## src/rtl/i2c_pkg.sv

```systemverilog
// Shared definitions for the I2C bit sequencer: command and state encodings
// plus the per-phase SCL/SDA waveform table.
package i2c_pkg;

   typedef enum logic [1:0] {
      CMD_START = 2'b00,
      CMD_STOP  = 2'b01,
      CMD_WRITE = 2'b10,
      CMD_READ  = 2'b11
   } cmd_e;

   typedef enum logic [2:0] {
      ST_IDLE,
      ST_SYNC,
      ST_PH0,
      ST_PH1,
      ST_PH2,
      ST_PH3
   } state_e;

   // Returns {scl, sda} open-drain levels (1 = released) for one bit phase.
   function automatic logic [1:0] phase_wave(cmd_e cmd, logic [1:0] phase, logic d);
      logic scl;
      logic sda;
      scl = (phase == 2'd1) || (phase == 2'd2);
      sda = 1'b1;
      case (cmd)
         CMD_START: begin
            scl = (phase != 2'd3);
            sda = (phase == 2'd0);
         end
         CMD_STOP: begin
            scl = (phase != 2'd0);
            sda = (phase == 2'd3);
         end
         CMD_WRITE: sda = d;
         default:   sda = 1'b1;
      endcase
      return {scl, sda};
   endfunction

endpackage

```

## src/rtl/i2c_bit_ctrl.sv

```systemverilog
// Tick-paced I2C bit sequencer: START/STOP/WRITE/READ as four phases each.
// Optional clock stretching in the high phase via macro I2C_CLK_STRETCH_EN.
module i2c_bit_ctrl
   import i2c_pkg::*;
#(
   parameter int SAMPLE_PHASE = 1
) (
   input  logic       Clk,
   input  logic       Rst_n,
   input  logic [1:0] Cmd,
   input  logic       Din,
   input  logic       Cmd_valid,
   output logic       Cmd_ready,
   output logic       Done,
   output logic       Dout,
   input  logic       Tick,
   output logic       Timer_start,
   output logic       Timer_stop,
   input  logic       Sda_i,
`ifdef I2C_CLK_STRETCH_EN
   input  logic       Scl_i,
`endif
   output logic       Scl_o,
   output logic       Sda_o
);

   localparam state_e SAMPLE_ST = (SAMPLE_PHASE == 2) ? ST_PH2 : ST_PH1;

   state_e     state_q, state_d;
   cmd_e       cmd_q;
   logic       din_q;
   logic       accept;
   logic       hold_start;
   logic       enter_ph;
   logic [1:0] phase_d;
`ifdef I2C_CLK_STRETCH_EN
   logic       stretch_q, stretch_d;
`endif

   assign Cmd_ready   = (state_q == ST_IDLE);
   assign Timer_stop  = (state_q == ST_IDLE);
   assign Timer_start = Rst_n & (accept | hold_start);

   // NOTE: every always_comb target gets a default first so no latch is inferred.
   always_comb begin
      state_d    = state_q;
      accept     = 1'b0;
      hold_start = 1'b0;
      enter_ph   = 1'b0;
      phase_d    = 2'd0;
`ifdef I2C_CLK_STRETCH_EN
      stretch_d  = stretch_q;
`endif
      case (state_q)
         ST_IDLE: if (Cmd_valid) begin
            accept  = 1'b1;
            state_d = ST_SYNC;
         end
         ST_SYNC: if (Tick) begin
            state_d  = ST_PH0;
            enter_ph = 1'b1;
            phase_d  = 2'd0;
         end
         ST_PH0: if (Tick) begin
            state_d  = ST_PH1;
            enter_ph = 1'b1;
            phase_d  = 2'd1;
         end
         ST_PH1: begin
`ifdef I2C_CLK_STRETCH_EN
            // A slave holding SCL low keeps reloading the timer; the first tick
            // after release only re-synchronises the phase to the real SCL edge.
            if (!Scl_i) begin
               stretch_d  = 1'b1;
               hold_start = 1'b1;
            end else if (Tick) begin
               if (stretch_q) begin
                  stretch_d = 1'b0;
               end else begin
                  state_d  = ST_PH2;
                  enter_ph = 1'b1;
                  phase_d  = 2'd2;
               end
            end
`else
            if (Tick) begin
               state_d  = ST_PH2;
               enter_ph = 1'b1;
               phase_d  = 2'd2;
            end
`endif
         end
         ST_PH2: if (Tick) begin
            state_d  = ST_PH3;
            enter_ph = 1'b1;
            phase_d  = 2'd3;
         end
         ST_PH3: if (Tick) state_d = ST_IDLE;
         default: state_d = ST_IDLE;
      endcase
   end

   // NOTE: state and outputs use non-blocking assignments so every register
   // sees the pre-edge values of the others.
   always_ff @(posedge Clk) begin
      if (!Rst_n) begin
         state_q   <= ST_IDLE;
         cmd_q     <= CMD_START;
         din_q     <= 1'b0;
         Scl_o     <= 1'b1;
         Sda_o     <= 1'b1;
         Done      <= 1'b0;
         Dout      <= 1'b0;
`ifdef I2C_CLK_STRETCH_EN
         stretch_q <= 1'b0;
`endif
      end else begin
         state_q <= state_d;
         Done    <= (state_q == ST_PH3) && Tick;
`ifdef I2C_CLK_STRETCH_EN
         stretch_q <= stretch_d;
`endif
         if (accept) begin
            cmd_q <= cmd_e'(Cmd);
            din_q <= Din;
         end
         if (enter_ph) {Scl_o, Sda_o} <= phase_wave(cmd_q, phase_d, din_q);
         // Sample only on the tick that actually closes the sample phase.
         if (cmd_q == CMD_READ && state_q == SAMPLE_ST && state_d != state_q)
            Dout <= Sda_i;
      end
   end

endmodule

```

## config.mk

```make
export PLATFORM = ihp-sg13g2
export DESIGN_NAME = i2c_bit_ctrl
export DESIGN_NICKNAME = d
export VERILOG_FILES = /design/src/rtl/i2c_pkg.sv /design/src/rtl/i2c_bit_ctrl.sv
export SDC_FILE = /design/constraint.sdc
export NUM_CORES = 1
export LEC_CHECK = 0
export BUFFER_PORTS_ARGS = -buffer_cell sg13g2_buf_2
export CAP_MARGIN = 20
export CORE_AREA = 18 18 81 84
export DETAILED_ROUTE_END_ITERATION = 8
export DIE_AREA = 0 0 99 102
export GPL_TIMING_DRIVEN = 0
export SKIP_LAST_GASP = 1
export SLEW_MARGIN = 20
export SYNTH_ARGS = -nofsm -noshare
export SYNTH_HDL_FRONTEND = slang
export SYNTH_SLANG_ARGS = --single-unit
```

## constraint.sdc

```tcl
create_clock -name Clk -period 0.9 [get_ports Clk]
set_input_delay 0.135 -clock Clk [delete_from_list [all_inputs] [get_ports Clk]]
set_output_delay 0.135 -clock Clk [all_outputs]
set_load 0.01 [all_outputs]
```

# After elaboration in Yosys (flattened, before gate mapping)
# Cells that the tools add are included.
[classes] muxes=17 bitwise_logic=1 eq_ne=13 n_reduce_logical=9
[op_table] operator="$mux 3" count=6
[op_table] operator="$pmux 3 s6" count=1
[op_table] operator="$eq 2x2->1 const B" count=4
[op_table] operator="$eq 3x2->1 const B" count=2
[op_table] operator="$eq 3x3->1 const B" count=2
[op_table] operator="$pmux 2 s3" count=1
[op_table] operator="$mux 1" count=5
[op_table] operator="$eq 2x1->1 const B" count=2
[op_table] operator="$logic_not 2->1" count=2
[op_table] operator="$mux 2" count=2
[op_table] operator="$reduce_or 4->1" count=1
[op_table] operator="$eq 3x1->1 const B" count=1
[op_table] operator="$logic_and 1x1->1" count=3
[op_table] operator="$logic_not 3->1" count=1
[op_table] operator="$ne 3x3->1" count=1
[op_table] operator="$pmux 1 s3" count=1
[op_table] operator="$ne 2x2->1 const B" count=1
[op_table] operator="$pmux 1 s2" count=1
[op_table] operator="$reduce_bool 2->1" count=1
[op_table] operator="$and 1x1->1" count=1
[op_table] operator="$logic_or 1x1->1" count=1
[word_totals] reg_bits=10

# Logic depth before layout (Yosys ltp)
[logic_depth] word_depth=5 mapped_depth=5

# Worst setup path before layout
# No wires, ideal clock.
[synth_path] kind="reg-to-reg" start="register state_q[0]" end="register Scl_o" t_required_ps=777 period_less_slack_ps=859 arrival_time_ps=736 path_stages_with_launch=6 n_path_buf=1 path_slack_ps=41 setup_time_ps=123 cell_sequence="dfrbpq_1 -> buf_16 -> nor3_2 -> nand3b_1 -> nor2b_1 -> o21ai_1"
[synth_between] elab_chain_len=5 word_cells_on_any_way=13
[synth_lines] element="start: declaration" line_no="i2c_bit_ctrl.sv:29" source="state_e state_q, state_d;"
[synth_lines] element="start signal: assignment" line_no="i2c_bit_ctrl.sv:118" source="state_q <= state_d;"
[synth_lines] element="$eq 3x2->1 or $eq 3x3->1 (tied branches)" line_no="i2c_bit_ctrl.sv:54" source="case (state_q)"
[synth_lines] element="$pmux 2 s3" line_no="i2c_bit_ctrl.sv:54"
[synth_lines] element="$eq 2x1->1 or $eq 2x2->1 (tied branches)" line_no="i2c_pkg.sv:25" source="scl = (phase == 2'd1) || (phase == 2'd2);"
[synth_lines] element="$logic_or 1x1->1" line_no="i2c_pkg.sv:25"
[synth_lines] element="$pmux 1 s2" line_no="i2c_pkg.sv:27" source="case (cmd)"
[synth_lines] element="end signal: assignment" line_no="i2c_bit_ctrl.sv:127" source="if (enter_ph) {Scl_o, Sda_o} <= phase_wave(cmd_q, phase_d, din_q);"
[synth_lines] element="end: declaration" line_no="i2c_bit_ctrl.sv:23" source="output logic Scl_o,"
# Several ways; a longest one is shown, not always the timed one.
# A chain may end at the register's enable or synchronous reset.

# Worst setup path after layout
[layout_path] start="register state_q[1]" end="register Dout"
[layout_between] elab_chain_len=4 word_cells_on_any_way=16
[layout_lines] element="$eq 3x3->1 (tied with other cells)" line_no="i2c_bit_ctrl.sv:54"
[layout_lines] element="$pmux 3 s6" line_no="i2c_bit_ctrl.sv:54"
[layout_lines] element="$ne 3x3->1" line_no="i2c_bit_ctrl.sv:129" source="if (cmd_q == CMD_READ && state_q == SAMPLE_ST && state_d != state_q)"
[layout_lines] element="$logic_and 1x1->1 *" line_no="i2c_bit_ctrl.sv:129"
[layout_lines] element="end signal: assignment" line_no="i2c_bit_ctrl.sv:130" source="Dout <= Sda_i;"
[layout_lines] element="end: declaration" line_no="i2c_bit_ctrl.sv:15" source="output logic Dout,"
# Mark *: on every way between the ends. The rest lies on a longest branch, timed or not.

==> reports/results.txt <==
outcome: complete, but fails checks
failing checks: negative setup slack
most instantiated cells after synthesis: 10 x dfrbpq_1, 8 x nor2_1, 6 x o21ai_1
critical path arrival: 0.99 ns
Final Cycle Share: 1.05
fmax: 1060 MHz
setup violators final: 3
Root Buffer: buf_2
DRC viols: 0
area of the die: 10100 µm²
Ant. Diodes: 0
slowest stage cell, crit path: dfrbpq_2
cts bufs inserted: 3
wire length per cell: 20.0 µm
most numerous cell in the Yosys netlist: dfrbpq_1
Well Taps: 0
CP max FO: 3
final setup TNS: -0.0833 ns
H-tree depth: 1
synthesized area: 1090 µm²
Max-Cap Viols: 0
Hold WS: 0.138 ns
max-fanout violation count: 0
Worst Setup EP: Dout
Critical Setup Path Class: register to register
Hold WC Path Type: input port to register
vias in the first global route: 546
WP data required: 0.95 ns
DRT Pass-1 Iters: 4
I/O Pins: 15
CTS sink cnt: 10
area share of the largest cell type after synthesis: 0.452
Clk Latency, worst-skew pair: 0.15 ns
Main synth FF type: dfrbpq_1
grt ovf: 0
PortBufs: 14
dpl hpwl: 1540 µm
Worst Setup End Kind: register
Worst-path clk slew: 0.06 ns
total track usage: 0.0312
Seq cells post-synth: 10
placeable core region: 4010 µm²
total power: 1.01 mW
RePlAce Congestion: 0.507
first-pass GRT wire length: 3370 µm
Post-Syn Instances: 68
PnR worst setup slack: -0.0422 ns
Final nets: 117
Worst R2R Setup Slack: -0.04 ns
cells on worst reg2reg path: 6
pin count of the biggest net entering global routing: 9
RSZ-0062 raised after global routing: true
sequential cell area fraction in the yosys report: 0.452
worst path bufs/invs: 2
drt via density: 5.12
Final Hold Viols: 0
final max-slew violation count: 0
Crit path max-delay family: simple AND/OR/NAND/NOR gates
synth top area cells: dfrbpq_1 45%, nor2_1 5.4%, o21ai_1 5.0%
cell taking the most area after synthesis: dfrbpq_1
maximum VDD drop: 8.24 mV
Max clock buf depth: 2
area added between synthesis and finish: 32.6%
Relative slew margins: 0.931
min Tclk post-route: 0.942 ns
Startpoint Class: register
Synth Warn #: 1
vias: 548
DIE WIDTH: 99 µm
Die Ht: 102 µm
RR Startpoint: state_q[1]
synth unique cells: 28
initial antenna violation count: 0
Starting Density: 0.271
crit-path max cell delay: 0.21 ns
Avg Cell Area, Syn: 16.0 µm²
Worst R2R End: Dout
transition time of the tightest slew-check pin: 0.173 ns
share of cells above drive strength 1: 0.308
Pleak: 164 nW
power density over the cells: 702 nW/µm²
worst-path cell chain: buf_8 -> buf_1 -> nand3_1 -> nor3_2 -> mux2_1 -> and2_1
CTS tree: built
Final Routed Wirelength: 2140 µm
Cell Rows: 17
DR iter-0 viols: 33
Critical Path Source: state_q[1]
Crit path depth: 6
Final ANT Viol Nets: 0
Setup Skew: 0.000915 ns
==> sequential cells by signal, indices dropped and copies added (netlist names) <==
name and cells:
Done 1, Dout 1, Scl_o 1, Sda_o 1
cmd_q 2, din_q 1, state_q 3
==> worst register-to-register path: cells and delay by family (launching register included) <==
kind,cells,stage delay (ns)
buffers and inverters,2,0.17
muxes,1,0.18
DFF,1,0.21
and+or+nand+nor,3,0.27
==> cell type report <==
class / instances / area (µm²)
plain buffers: 3 / 39.9
flip-flops and latches: 10 / 495
fillers: 280 / 2570
multi-input cells: 50 / 508
tie cells: 10 / 72.6
inverters: 3 / 16.3
repair buffers: 28 / 279
clock buffers: 3 / 27.2
==> how the worst min path moves through the flow <==
stage	startpoint	to	cells after the start
floorplan	Rst_n	Scl_o	1
global placement	din_q	din_q	2
detailed placement	din_q	din_q	2
CTS	Rst_n	Scl_o	2
global route	Rst_n	Scl_o	2
finish	Rst_n	Scl_o	2
==> report_power, final <==
part	internal, mW	switching [mW]
Combinational	0.111	0.104
Clock	0.0662	0.0856
Sequential	0.627	0.0164
Total	0.804	0.206
==> logic make-up (layout without fill, tap and decap cells) <==
kind of cell,Yosys count,in the layout,share of synthesized area
xor+xnor,3,3,0.0401
buf+inv,7,37,0.0936
simple gates,32,32,0.264
compound gates,14,14,0.127
mux,1,1,0.0167
other cells,1,10,0.00669
flops,10,10,0.452
==> routing by layer <==
metal   track usage  up-vias  wire (µm)
Metal5            0        -          0
Metal3       0.0524        2        981
Metal4            0        0          2
Metal1            -      307          -
Metal2       0.0743      239       1160
==> through the flow <==
step / utilization / area [µm²] / std cells / setup slack (ns)
after CTS: 0.345 / 1380 / 102 / -0.0919
after detailed placement: 0.324 / 1300 / 94 / -0.209
after global placement: 0.319 / 1280 / 91 / -0.0154
after floorplan: - / 1150 / 77 / 0.0410
after global routing: 0.359 / 1440 / 107 / -0.106
final: 0.359 / 1440 / 107 / -0.0422
==> what timing repair did <==
item,CTS,global route
hold buffers,0,0
pin swaps,3,3
cloned,0,0
setup buffers,6,6
setup endpoints to repair,13,10
gates resized for setup,12,4
==> cells in the final DEF, fill, tap and decap left out, types with 2 or more instances in the layout <==
cell type / count
a21oi_1: 5
buf_1: 10
buf_2: 21
dfrbpq_1: 7
dfrbpq_2: 3
inv_1: 3
nand2_1: 4
nand2_2: 2
nand3_1: 5
nor2_1: 7
nor2b_1: 3
nor3_2: 3
o21ai_1: 6
tiehi: 10
xnor2_1: 2
No activity file was read; power rests on OpenSTA's default activity.
